### src/rtl/unsigned_calc_seq_v.sv
// unsigned_calc_seq_v
// Computes F = 7X - 3Y + 6Z for three 4-bit unsigned operands. A single
// shared 9-bit signed add/subtract unit and a 9-bit accumulator are used,
// and each product is built from shifted operands. The result is either
// wrapped to 8 bits or saturated to +127, depending on SAT_EN.
//
// Sequence after a start is accepted in IDLE:
//   A8 (+X<<3) -> A1 (-X) -> B2 (-Y<<1) -> B1 (-Y) -> C4 (+Z<<2)
//   -> C2 (+Z<<1) -> DONE -> IDLE
// o_busy is high for the seven cycles A8..DONE. o_done is high only in DONE,
// which is the first cycle in which the registered result is valid.
// Consecutive starts are therefore spaced eight cycles apart.

module unsigned_calc_seq_v #(
  parameter bit SAT_EN = 1'b0
) (
  input  logic              i_clk,
  input  logic              i_rst,
  input  logic              i_start,
  input  logic [3:0]        i_au,
  input  logic [3:0]        i_bu,
  input  logic [3:0]        i_cu,
  output logic              o_busy,
  output logic              o_done,
  output logic signed [7:0] o_fu,
  output logic              o_ovf
);

  localparam logic [2:0] IDLE = 3'd0;
  localparam logic [2:0] A8   = 3'd1;
  localparam logic [2:0] A1   = 3'd2;
  localparam logic [2:0] B2   = 3'd3;
  localparam logic [2:0] B1   = 3'd4;
  localparam logic [2:0] C4   = 3'd5;
  localparam logic [2:0] C2   = 3'd6;
  localparam logic [2:0] DONE = 3'd7;

  logic [2:0]        state;
  logic [2:0]        state_next;
  logic [3:0]        x_reg;
  logic [3:0]        y_reg;
  logic [3:0]        z_reg;
  logic signed [8:0] acc;
  logic signed [8:0] operand;
  logic              subtract;
  logic signed [8:0] alu_out;
  logic              final_ovf;
  logic [7:0]        final_fu;

  // Choose the shifted operand and the add/subtract direction for the current step
  always_comb begin
    operand  = 9'sd0;
    subtract = 1'b0;
    case (state)
      A8: begin
        operand  = $signed({2'b00, x_reg, 3'b000});
        subtract = 1'b0;
      end
      A1: begin
        operand  = $signed({5'b00000, x_reg});
        subtract = 1'b1;
      end
      B2: begin
        operand  = $signed({4'b0000, y_reg, 1'b0});
        subtract = 1'b1;
      end
      B1: begin
        operand  = $signed({5'b00000, y_reg});
        subtract = 1'b1;
      end
      C4: begin
        operand  = $signed({3'b000, z_reg, 2'b00});
        subtract = 1'b0;
      end
      C2: begin
        operand  = $signed({4'b0000, z_reg, 1'b0});
        subtract = 1'b0;
      end
      default: begin
        operand  = 9'sd0;
        subtract = 1'b0;
      end
    endcase
  end

  // Shared adder/subtractor; intermediate values stay within -45..+195, so 9 bits never wrap
  always_comb begin
    alu_out = subtract ? (acc - operand) : (acc + operand);
  end

  // Result formatting for the final step: positive overflow flag plus wrap or saturate
  always_comb begin
    final_ovf = (alu_out > 9'sd127);
    if (SAT_EN && final_ovf) begin
      final_fu = 8'h7F;
    end else begin
      final_fu = alu_out[7:0];
    end
  end

  // Next-state sequencing; i_start is only looked at in IDLE
  always_comb begin
    state_next = state;
    case (state)
      IDLE:    state_next = i_start ? A8 : IDLE;
      A8:      state_next = A1;
      A1:      state_next = B2;
      B2:      state_next = B1;
      B1:      state_next = C4;
      C4:      state_next = C2;
      C2:      state_next = DONE;
      DONE:    state_next = IDLE;
      default: state_next = IDLE;
    endcase
  end

  // State register
  always_ff @(posedge i_clk or posedge i_rst) begin
    if (i_rst) begin
      state <= IDLE;
    end else begin
      state <= state_next;
    end
  end

  // Operand capture and accumulator update; operands are frozen once a start is accepted
  always_ff @(posedge i_clk or posedge i_rst) begin
    if (i_rst) begin
      x_reg <= 4'd0;
      y_reg <= 4'd0;
      z_reg <= 4'd0;
      acc   <= 9'sd0;
    end else if (state == IDLE) begin
      if (i_start) begin
        x_reg <= i_au;
        y_reg <= i_bu;
        z_reg <= i_cu;
        acc   <= 9'sd0;
      end
    end else if (state != DONE) begin
      acc <= alu_out;
    end
  end

  // Result registers only load on the C2 to DONE transition and hold otherwise
  always_ff @(posedge i_clk or posedge i_rst) begin
    if (i_rst) begin
      o_fu  <= 8'sh00;
      o_ovf <= 1'b0;
    end else if (state == C2) begin
      o_fu  <= $signed(final_fu);
      o_ovf <= final_ovf;
    end
  end

  assign o_busy = (state != IDLE);
  assign o_done = (state == DONE);

endmodule

### config.mk
export PLATFORM = ihp-sg13g2
export DESIGN_NAME = unsigned_calc_seq_v
export DESIGN_NICKNAME = d
export VERILOG_FILES = /design/src/rtl/unsigned_calc_seq_v.sv
export SDC_FILE = /design/constraint.sdc
export NUM_CORES = 1
export LEC_CHECK = 0
export BUFFER_PORTS_ARGS = -buffer_cell sg13g2_buf_2
export CAP_MARGIN = 15
export CORE_ASPECT_RATIO = 1.4
export CORE_MARGIN = 24
export CORE_UTILIZATION = 50
export CTS_BUF_LIST = sg13g2_buf_16
export DETAILED_ROUTE_END_ITERATION = 12
export PLACE_DENSITY = 0.68
export SLEW_MARGIN = 25
export SYNTH_ARGS = -nofsm -noshare
export SYNTH_HDL_FRONTEND = slang
export SYNTH_SLANG_ARGS = --single-unit
### constraint.sdc
create_clock -name i_clk -period 2.5 [get_ports i_clk]
set_input_delay 0.25 -clock i_clk [delete_from_list [all_inputs] [get_ports i_clk]]
set_output_delay 0.25 -clock i_clk [all_outputs]
set_load 0.03 [all_outputs]
==> Word-level counts from Yosys, hierarchy flattened <==
Cells that the tools add are included.
{ "totals": {"ff_bits": 33, "in_bits": 15, "out_inout_bits": 11, "elab_cells": 33} }
{ "classes": {"addsub": 2, "magnitude_cmp": 1, "n_eq_ne": 9, "muxes": 8, "n_reduce_logical": 6} }
{ "op_table": {"columns": ["cell", "n"], "rows": [
  ["$pmux 7 s6", 1],
  ["$mux 9", 4],
  ["$pmux 3 s8", 1],
  ["$eq 3x3->1 const B", 4],
  ["$add 9x9->9", 1],
  ["$gt 9x8->1 const B", 1],
  ["$sub 9x9->9", 1],
  ["$eq 3x2->1 const B", 2],
  ["$reduce_and 2->1", 2],
  ["$eq 3x1->1 const B", 1],
  ["$logic_not 3->1", 1],
  ["$ne 3x3->1 const B", 1],
  ["$reduce_bool 3->1", 1],
  ["$reduce_or 3->1", 1],
  ["$mux 1", 2],
  ["$ne 2x2->1 const B", 1],
  ["$reduce_bool 2->1", 1]
]} }

==> Longest topological paths before layout <==
Gate-level depths: netlist of the first run.
{ "depth": {"depth_word": 6, "ltp_mapped": 14} }

==> Worst setup path before layout of the first run <==
No wires, ideal clock.
{ "synth_path": {"kind": "register to register", "startpoint": "register state[0]", "endpoint": "register acc[8]", "setup_ps": 125, "t_arrival_ps": 1869, "t_required_ps": 2375, "path_slack_ps": 506, "path_stages_with_launch": 13, "cell_sequence": "dfrbpq_1 > buf_8 > mux2_1 > a22oi_1 > nand3_1 > o21ai_1 > xnor2_1 > o21ai_1 > a221oi_1 > o21ai_1 > a22oi_1 > a21o_1 > nand3_1"} }
{ "synth_via": {"elab_chain_len": 6} }
{ "synth_lines": {"columns": ["item", "line_no", "rtl"], "rows": [
  ["start: declaration", "38", "logic [2:0] state;"],
  ["start signal: assignment", "122", "state <= state_next;"],
  ["$eq 3x3->1 (tied with other cells)", "54", "case (state)"],
  ["$pmux 7 s6 / $reduce_or 3->1 (equally long branches)", null, null],
  ["$add 9x9->9 (tied with other cells)", "88", "alu_out = subtract ? (acc - operand) : (acc + operand);"],
  ["$mux 9", "88", null],
  ["$mux 9", "140", "end else if (state != DONE) begin"],
  ["$mux 9", "133", "end else if (state == IDLE) begin"],
  ["end signal: assignment", "141", "acc <= alu_out;"],
  ["end: declaration", "43", "logic signed [8:0] acc;"]
]} }
Several ways; a longest one is shown, not always the timed one. The select of a mux whose other input is x is not followed.
A chain may end at the register's enable or synchronous reset.

==> Final worst setup path of the first run <==
{ "layout_path": {"startpoint": "register state[1]", "endpoint": "register acc[8]"} }
Same word-level chain as after synthesis.

==> results by group, run 1 <==
Status
  • Status: complete, no violations

GRT
  • Gr usage total: 5.45%
  • Number of global-route vias before repair: 1,877
  • Initial antenna violation count: 0
  • Grt total ovfl: 0
  • First-pass GRT wire length: 11.4 mm
  • Pin count of the biggest net entering global routing: 9

Clocking
  • Setup bufs post-CTS: 0
  • Htree depth: 3
  • Clk slew on worst S/H paths: 0.02 ns
  • Max clock buf depth: 2
  • Clock sinks: 33
  • CTS tree: done
  • Worst-skew pair later-pin latency: 0.16 ns
  • CTS root buffer: buf_16
  • Num CTS Buffers: 9

Drt
  • DRT Pass-1 Iters: 4
  • Routed len/inst: between 20 and 25 um
  • Post-DR vias/cell: 6.22
  • Initial detailed-routing violation count: approximately 120
  • ANT nets after route: 0
  • # DRC: 0
  • Final WL: around 7.1 mm
  • Routed vias: 1,892

STA
  • Final Hold Vio Count: 0
  • Final worst path period share: between 90% and 100%
  • Final setup TNS: 0 ns
  • Highest Clock Rate: 443 MHz
  • Finish-stage setup viols: 0
  • RSZ-0062 raised after global routing: false
  • Pins over their fanout limit: 0
  • Minimum clock period: 2.26 ns
  • Max Slew Vio Count: 0
  • Hold slack: ~0.28 ns
  • Slew headroom: slightly below 90%
  • Fin Clk Skew: 0.00495 ns
  • Slew at the pin with the worst max-slew slack: ~0.32 ns

Floorplanning
  • Std cell rows: 27
  • IO Count: 26
  • Area of the die: 18,700 um2
  • Core area: 7590 um2
  • Initial core utilization: ~52%
  • # Taps: 0
  • Die Wd: approximately 120 um
  • Die H: 153 um

Yosys
  • Largest area contributor in the netlist: dfrbpq_1
  • Sequential area share after synthesis: 41.3%
  • Ys Warns: 1
  • Synthesized cell area: between 3000 and 4000 um2
  • Cells after Synth: between 200 and 300
  • Synthesized Nets: 266
  • FF+latch count, synth: 33
  • Synth top cells by count: dfrbpq_1 (33), o21ai_1 (25), mux2_1 (24), nand2_1 (24), nor2_1 (14)
  • Syn Area/Cell: 15.6 um2
  • Synth cell types: 30
  • Most common cell in the netlist: dfrbpq_1
  • Leading post-synthesis cells by cell area: dfrbpq_1 (41%), mux2_1 (11%), o21ai_1 (5.8%), xnor2_1 (4.8%), nand2_1 (4.5%)
  • Top-area cell type share of the netlist area: roughly 41%
  • Dominant synthesized flop cell: dfrbpq_1

Cells and area
  • Largest registers: acc: 9 flops, o_fu: 8 flops
  • Antenna diodes: 0
  • Post-Layout Inst Area: ~4700 um2
  • FILL cells: 429
  • Syn-to-layout area delta: 19.1%
  • Max FFs per register: 9
  • Final #Nets: 314
  • Share of cells above drive strength 1: 12.5%
  • Post-layout util: 61.4%
  • Most flop-heavy register: acc

Min path
  • Hold Path Class: register to register

Placement
  • Placed cell areas: 4210 um2
  • Final HPWL DP: 5.63 mm
  • Final Wtd Congestion: 0.444
  • Buffers on Ports: 25

Setup path
  • Slowest cell on the critical path: nor2b_1
  • Worst Path Max Fanout: 8
  • Worst setup path start: state[1]$_DFF_PP0_
  • Crit path to: acc[8]$_DFFE_PP0P_
  • Crit path kind: register to register
  • Delay of the slowest cell on the worst path: 0.31 ns
  • CP Launch Type: register
  • CP required: 2.54 ns
  • R2R cell count: 12
  • Worst r2r src: state[1]$_DFF_PP0_
  • Critical path, cell by cell: nor2b_1 > a22oi_1 > buf_1 > nor2_1 > o21ai_1 > nor3_1 > nor4_2 > a221oi_1 > o21ai_1 > a22oi_1 > nand4_1 > nand3_1
  • Reg-to-reg endpoint: acc[8]$_DFFE_PP0P_
  • WP data arrival: about 2.3 ns
  • R2r setup slk: 0.24 ns
  • Worst setup EP type: register

Job
  • Max Cap Viol: 0
## stage by stage
stage	setup slack (ns)	instances
after global routing	0.000604	304
after CTS	0.216	304
after detailed placement	0.209	288
after floorplan	0.506	251
after global placement	0.259	288
final	0.242	304
## layer usage
metal	vias to the layer above	wire, um	global-route usage [%]
Metal1	1024	-	-
Metal2	826	4110	15.7
Metal3	42	2730	7.13
Metal4	0	230	0
Metal5	-	0	0
## area by class of cell
class / count / area (um2) / share of cell area, %
Multi-Input combinational cell: 198 / 2160 / 46.3
Timing Repair Buffer: 46 / 379 / 8.14
Inverter: 11 / 59.9 / 1.29
Clock inverter: 7 / 38.1 / 0.818
Sequential cell: 33 / 1620 / 34.7
Clock buffer: 9 / 408 / 8.76
## worst min path at each step
stage	slack [ns]	start	endpoint	cells past startpoint
CTS	0.27	i_au[3]	x_reg[3]$_DFFE_PP0P_	2
global route	0.26	i_bu[0]	y_reg[0]$_DFFE_PP0P_	2
floorplan	0.29	acc[0]$_DFFE_PP0P_	o_fu[0]$_DFFE_PP0P_	2
global placement	0.27	o_fu[4]$_DFFE_PP0P_	o_fu[4]$_DFFE_PP0P_	2
detailed placement	0.28	o_fu[6]$_DFFE_PP0P_	o_fu[6]$_DFFE_PP0P_	2
finish	0.28	o_fu[5]$_DFFE_PP0P_	o_fu[5]$_DFFE_PP0P_	2
## cell families after synthesis
| family | share of synthesized area (%) |
|---|---|
| xor+xnor | 5.19 |
| buf+inv | 3.66 |
| mux | 11.1 |
| simple gates | 24.6 |
| flops | 41.3 |
| compound gates | 14.1 |
## placed cells by master (no fill, tap or decap)
cell type	instances
dfrbpq_1	33
o21ai_1	25
buf_2	25
mux2_1	24
nand2_1	24
buf_1	21
inv_1	18
nor2_1	14
xnor2_1	13
a21oi_1	12
nand3_1	11
and2_1	10
a22oi_1	9
buf_16	9
nor2b_1	8
nor3_1	8
nand4_1	7
a21o_1	6
nand2b_1	5
a221oi_1	3
or2_1	3
nor4_1	3
nor4_2	2
and3_1	2
or3_1	2
nand3b_1	2
nor2b_2	1
or4_1	1
nor2_2	1
xor2_1	1
and4_1	1
## worst max-delay path: cells and delay by family (launching register included)
kind,cells,cell delay (ns)
compound gates,5,0.92
simple gates,6,0.83
flops,1,0.23
buf+inv,1,0.13
## repair_timing
action                                  in CTS  in global routing
gates resized for setup                      0                  1
endpoints found under the setup margin       0                  1
hold buffers                                 0                  0
Power of run 1 is not shown: default switching activity piles up to over one toggle a cycle in this logic, so the estimate is an artifact.
==> run 2: changes to the inputs <==
--- a/config.mk
+++ b/config.mk
@@ -6,9 +6,8 @@
 export NUM_CORES = 1
 export LEC_CHECK = 0
 export BUFFER_PORTS_ARGS = -buffer_cell sg13g2_buf_2
-export CAP_MARGIN = 15
 export CORE_ASPECT_RATIO = 1.4
-export CORE_MARGIN = 24
+export CORE_MARGIN = 22
 export CORE_UTILIZATION = 50
 export CTS_BUF_LIST = sg13g2_buf_16
 export DETAILED_ROUTE_END_ITERATION = 12
==> run 2 against run 1 <==
Critical path depth stayed put. Final cell count is 1.6% higher. Non-clock buffer count grew 5. Fmax down 2.4%. Routed wire length up 0.78%. Sequential cell count did not move. Critical path type unchanged. Die area down 5.8%. Worst setup slack got worse by 0.055 ns. Global-route usage rose by 0.43 points. Hold slack worse by 0.00061 ns. Sequential share of layout area shrank 0.36 points.
==> results by group, run 2 (synthesized netlist as in run 1, its figures left out) <==
Cells and area
  • Largest registers: acc: 9 flops, o_fu: 8 flops
  • Most flop-heavy register: acc
  • FILL cells: 411 (-4.2%)
  • Final #Nets: 319 (+1.6%)
  • Max FFs per register: 9 (unchanged)
  • Syn-to-layout area delta: 20.3%
  • Antenna diodes: 0 (unchanged)
  • Most frequent cells in the layout: dfrbpq_1 (33), buf_2 (26), o21ai_1 (25)
  • Share of cells above drive strength 1: 12.9% (+0.44 points)
  • Most common cell after layout, fill and taps aside: dfrbpq_1

Job
  • Max Cap Viol: 0 (unchanged)

GRT
  • Gr usage total: 5.88% (+0.43 points)
  • Initial antenna violation count: 0 (unchanged)
  • Pin count of the biggest net entering global routing: 9 (unchanged)
  • First-pass GRT wire length: 11.4 mm (+0.13%)
  • Grt total ovfl: 0 (unchanged)
  • Number of global-route vias before repair: 1,921 (+2.3%)

STA
  • Hold slack: 0.277 ns (-0.000607 ns)
  • Fin Clk Skew: 0.00144 ns (-0.00351 ns)
  • Highest Clock Rate: 432 MHz (-2.4%)
  • Slew at the pin with the worst max-slew slack: 0.346 ns (+0.0243 ns)
  • Pins over their fanout limit: 0 (unchanged)
  • Final worst path period share: 92.5% (+2.2 points)
  • Final Hold Vio Count: 0 (unchanged)
  • Minimum clock period: 2.31 ns (+0.0553 ns)
  • Final setup TNS: 0 ns (unchanged)
  • Slew headroom: 86.2% (-0.97 points)
  • Max Slew Vio Count: 0 (unchanged)
  • Setup WS post-layout: 0.186 ns (-0.0553 ns)
  • Finish-stage setup viols: 0 (unchanged)

Floorplanning
  • IO Count: 26 (unchanged)
  • Std cell rows: 27 (unchanged)
  • Die H: 149 um (-2.6%)
  • Area of the die: 17,700 um2 (-5.8%)
  • Initial core utilization: 51.5% (unchanged)
  • Core area: 7590 um2 (unchanged)
  • Die Wd: 119 um (-3.3%)
  • # Taps: 0 (unchanged)

Setup path
  • CP required: 2.54 ns (about the same)
  • Worst Path Max Fanout: 8 (unchanged)
  • CP Launch Type: register
  • Worst setup EP type: register
  • WP data arrival: 2.36 ns (+0.06 ns)
  • Crit path kind: register to register

Clocking
  • Htree depth: 3 (unchanged)
  • Hold-fix buffers, CTS: 0 (unchanged)
  • Worst-skew pair later-pin latency: 0.16 ns (about the same)
  • Clk slew on worst S/H paths: 0.02 ns (about the same)
  • CTS tree: done
  • Clock sinks: 33 (unchanged)
  • CTS resizes: 0 (unchanged)
  • CTS root buffer: buf_16
  • Num CTS Buffers: 9 (unchanged)
  • Max clock buf depth: 2 (unchanged)

Status
  • Status: complete, no violations

Drt
  • Post-DR vias/cell: 6.12 (-1.7%)
  • ANT nets after route: 0 (unchanged)
  • Routed vias: 1,891 (-0.053%)
  • # DRC: 0 (unchanged)
  • DRT Pass-1 Iters: 4 (unchanged)
  • Routed len/inst: 23.1 um (-0.85%)
  • Initial detailed-routing violation count: 102 (-14%)
  • Final WL: 7.12 mm (+0.78%)

Placement
  • Final HPWL DP: 5.51 mm (-2.0%)
  • Final Wtd Congestion: 0.482 (+8.7%)
  • Buffers on Ports: 25 (unchanged)
  • Place WS: 0.177 ns (-0.0316 ns)

Min path
  • Hold Path Class: register to register
run 2: stage by stage:
stage	utilization [%]	cells	instance area [um2]
final	62.0	309	4710
after global routing	62.0	309	4710
after CTS	61.1	302	4640
after detailed placement	55.2	286	4190
after global placement	55.2	286	4190
after floorplan	-	251	3910
run 2: layout make-up:
| class | count | area [um2] | area share, % |
|---|---|---|---|
| Inverter | 11 | 59.9 | 1.27 |
| Multi-Input combinational cell | 198 | 2150 | 45.7 |
| Sequential cell | 33 | 1620 | 34.3 |
| Clock inverter | 7 | 38.1 | 0.809 |
| Timing Repair Buffer | 51 | 432 | 9.17 |
| Clock buffer | 9 | 408 | 8.67 |
run 2: worst max-delay path: stages, from the launching register on:
cell,delay (ns)
dfrbpq_1,0.23
buf_1,0.18
inv_1,0.17
a221oi_1,0.12
a21oi_1,0.17
nor4_2,0.35
a21oi_1,0.17
o21ai_1,0.07
nand3_1,0.17
o21ai_1,0.21
a21oi_1,0.11
nor4_1,0.12
a21o_1,0.13
run 2: path summary, 6_finish.rpt:
kind	startpoint	end	slack (ns)	depth (start not counted)
max	state[0]$_DFF_PP0_	o_ovf$_DFFE_PP0P_	0.19	12
min	o_fu[5]$_DFFE_PP0P_	o_fu[5]$_DFFE_PP0P_	0.28	2
max reg2reg	state[0]$_DFF_PP0_	o_ovf$_DFFE_PP0P_	0.19	12
min reg2reg	o_fu[5]$_DFFE_PP0P_	o_fu[5]$_DFFE_PP0P_	0.28	2
max in group asynchronous	i_rst	y_reg[2]$_DFFE_PP0P_	1.54	4
min in group asynchronous	i_rst	x_reg[3]$_DFFE_PP0P_	0.41	2
run 2: timing repair:
| item | in CTS | in global routing |
|---|---|---|
| setup buffers | 0 | 7 |
| endpoints found under the hold margin | 0 | 0 |
| setup endpoints to repair | 0 | 5 |
run 2: per-layer routing:
| metal | global-route usage (%) | routed length (um) |
|---|---|---|
| Metal2 | 16.4 | 4140 |
| Metal3 | 7.88 | 2740 |
| Metal4 | 0.409 | 243 |
| Metal5 | 0 | 0 |
Power of run 2 is left out for the same reason.
==> run 3: changes to the inputs <==
--- a/config.mk
+++ b/config.mk
@@ -11,7 +11,7 @@
 export CORE_UTILIZATION = 50
 export CTS_BUF_LIST = sg13g2_buf_16
 export DETAILED_ROUTE_END_ITERATION = 12
-export PLACE_DENSITY = 0.68
+export PLACE_DENSITY = 0.71
 export SLEW_MARGIN = 25
 export SYNTH_ARGS = -nofsm -noshare
 export SYNTH_HDL_FRONTEND = slang
==> run 3 against run 2 <==
Critical path depth unchanged. Die area unchanged. Clock skew increased by 0.0045 ns. Register-to-register slack about the same. Design area decreased by 0.58%. Worst setup slack got worse by 0.0040 ns. Hold slack got worse by 0.0014 ns. Sequential share of layout area increased by 0.20 points. Non-clock buffer count decreased by 2. First-iteration DRC count increased by 56%. Critical path type unchanged.
==> results by group, run 3 (synthesized netlist as in run 1, its figures left out) <==
Drt
  • Post-DR vias/cell: 6.44 (+5.2%)
  • Routed len/inst: 23.9 um (+3.7%)
  • Initial detailed-routing violation count: 159 (+56%)
  • Final WL: 7.34 mm (+3.0%)
  • DRT Pass-1 Iters: 4 (unchanged)
  • ANT nets after route: 0 (unchanged)
  • Routed vias: 1,976 (+4.5%)
  • # DRC: 0 (unchanged)

STA
  • Slew at the pin with the worst max-slew slack: 0.344 ns (-0.00264 ns)
  • RSZ-0062 raised after global routing: false
  • Minimum clock period: 2.32 ns (+0.00398 ns)
  • Max Slew Vio Count: 0 (unchanged)
  • Fin Clk Skew: 0.00590 ns (+0.00447 ns)
  • Final worst path period share: 92.7% (+0.16 points)
  • Finish-stage setup viols: 0 (unchanged)
  • Slew headroom: 86.3% (+0.11 points)
  • Pins over their fanout limit: 0 (unchanged)
  • Final setup TNS: 0 ns (unchanged)
  • Final Hold Vio Count: 0 (unchanged)
  • Highest Clock Rate: 432 MHz (-0.17%)

Setup path
  • Crit path top cell by count: o21ai_1
  • Worst setup EP type: register
  • CP Launch Type: register
  • Critical path, cell by cell: buf_1 > nor2b_2 > a22oi_1 > nor2_1 > o21ai_1 > a21oi_1 > o21ai_1 > a221oi_1 > o21ai_1 > a22oi_1 > a21o_1 > nand3_1
  • Crit path kind: register to register
  • Delay-heaviest family, CP: compound AO/OA/AOI/OAI gates
  • Delay of the slowest cell on the worst path: 0.26 ns (-0.09 ns)
  • Buffers & Inverters on Critical Path: 1 (-1)
  • Slowest cell on the critical path: a221oi_1
  • Worst Path Max Fanout: 7 (-1)
  • CP required: 2.54 ns (about the same)
  • WP data arrival: 2.36 ns (about the same)

Cells and area
  • Max FFs per register: 9 (unchanged)
  • Largest registers: acc: 9 flops, o_fu: 8 flops
  • Antenna diodes: 0 (unchanged)
  • Most frequent cells in the layout: dfrbpq_1 (33), o21ai_1 (25), buf_2 (25)
  • Final #Nets: 317 (-0.63%)
  • Most flop-heavy register: acc
  • Share of cells above drive strength 1: 12.4% (-0.57 points)
  • Most common cell after layout, fill and taps aside: dfrbpq_1
  • Syn-to-layout area delta: 19.6%

Clocking
  • CTS tree: done
  • Worst-skew pair later-pin latency: 0.16 ns (about the same)
  • Clk slew on worst S/H paths: 0.02 ns (about the same)
  • CTS root buffer: buf_16
  • Num CTS Buffers: 9 (unchanged)
  • Htree depth: 3 (unchanged)
  • Max clock buf depth: 2 (unchanged)
  • Clock sinks: 33 (unchanged)

Floorplanning
  • Die H: 149 um (unchanged)
  • Core area: 7590 um2 (unchanged)
  • Initial core utilization: 51.5% (unchanged)
  • Die Wd: 119 um (unchanged)
  • Std cell rows: 27 (unchanged)
  • Area of the die: 17,700 um2 (unchanged)
  • IO Count: 26 (unchanged)
  • # Taps: 0 (unchanged)

GRT
  • Grt total ovfl: 0 (unchanged)
  • Number of global-route vias before repair: 1,840 (-4.2%)
  • Initial antenna violation count: 0 (unchanged)
  • Gr usage total: 6.21% (+0.33 points)
  • Pin count of the biggest net entering global routing: 9 (unchanged)
  • First-pass GRT wire length: 11.7 mm (+2.7%)

Placement
  • Final HPWL DP: 5.71 mm (+3.7%)
  • Buffers on Ports: 25 (unchanged)
  • Final Wtd Congestion: 0.498 (+3.2%)

Min path
  • Hold Path Class: register to register

Status
  • Status: complete, no violations

Job
  • Max Cap Viol: 0 (unchanged)
run 3: cell count changes in the layout (fill, tap and decap cells not counted), sizes merged:
| cell | before | now |
|---|---|---|
| buf | 60 | 58 |
run 3: area by class of cell:
cell class	instances	area, um2
timing repair buffer	49	401
clock buffer	9	408
multi-input combinational	198	2160
clock inverter	7	38.1
fill	411	2910
inverter	11	59.9
sequential	33	1620
run 3: per-layer routing:
metal   vias to the layer above  wire length [um]  GRT usage [%]
Metal1                     1034                 -              -
Metal2                      864              4130           18.4
Metal3                       78              2640           7.39
Metal4                        0               574          0.627
Metal5                        -                 0              0
run 3: worst reg2reg max path: cells and delay by family, from the launching register on:
| family | cells | stage delay, ns |
|---|---|---|
| AO/OA/AOI/OAI | 8 | 1.34 |
| buffers and inverters | 1 | 0.18 |
| flip-flops | 1 | 0.20 |
| AND/OR/NAND/NOR | 3 | 0.45 |
run 3: path summary, 6_finish.rpt:
check,startpoint,slack [ns],depth (start not counted),endpoint
max,state[2]$_DFF_PP0_,0.18,12,acc[8]$_DFFE_PP0P_
min in group asynchronous,i_rst,0.42,2,acc[5]$_DFFE_PP0P_
min reg2reg,o_fu[6]$_DFFE_PP0P_,0.28,2,o_fu[6]$_DFFE_PP0P_
max reg2reg,state[2]$_DFF_PP0_,0.18,12,acc[8]$_DFFE_PP0P_
max in group asynchronous,i_rst,1.63,4,x_reg[0]$_DFFE_PP0P_
min,o_fu[6]$_DFFE_PP0P_,0.28,2,o_fu[6]$_DFFE_PP0P_
run 3: repair_timing:
action	4_1_cts	5_1_grt
resized for setup	0	1
setup buffers	0	3
hold buffers	0	0
endpoints found under the setup margin	0	4
run 3: through the flow:
step | worst slack [ns] | hold slack [ns] | cell area, um2 | utilization, % | cells
2_1_floorplan | 0.506 | 0.292 | 3910 | - | 251
3_3_place_gp | 0.134 | 0.271 | 4210 | 55.4 | 288
3_5_place_dp | 0.134 | 0.275 | 4210 | 55.4 | 288
4_1_cts | 0.123 | 0.266 | 4660 | 61.3 | 304
5_1_grt | 0.00173 | 0.266 | 4680 | 61.6 | 307
6_report | 0.183 | 0.276 | 4680 | 61.6 | 307
Power of run 3 is left out for the same reason.
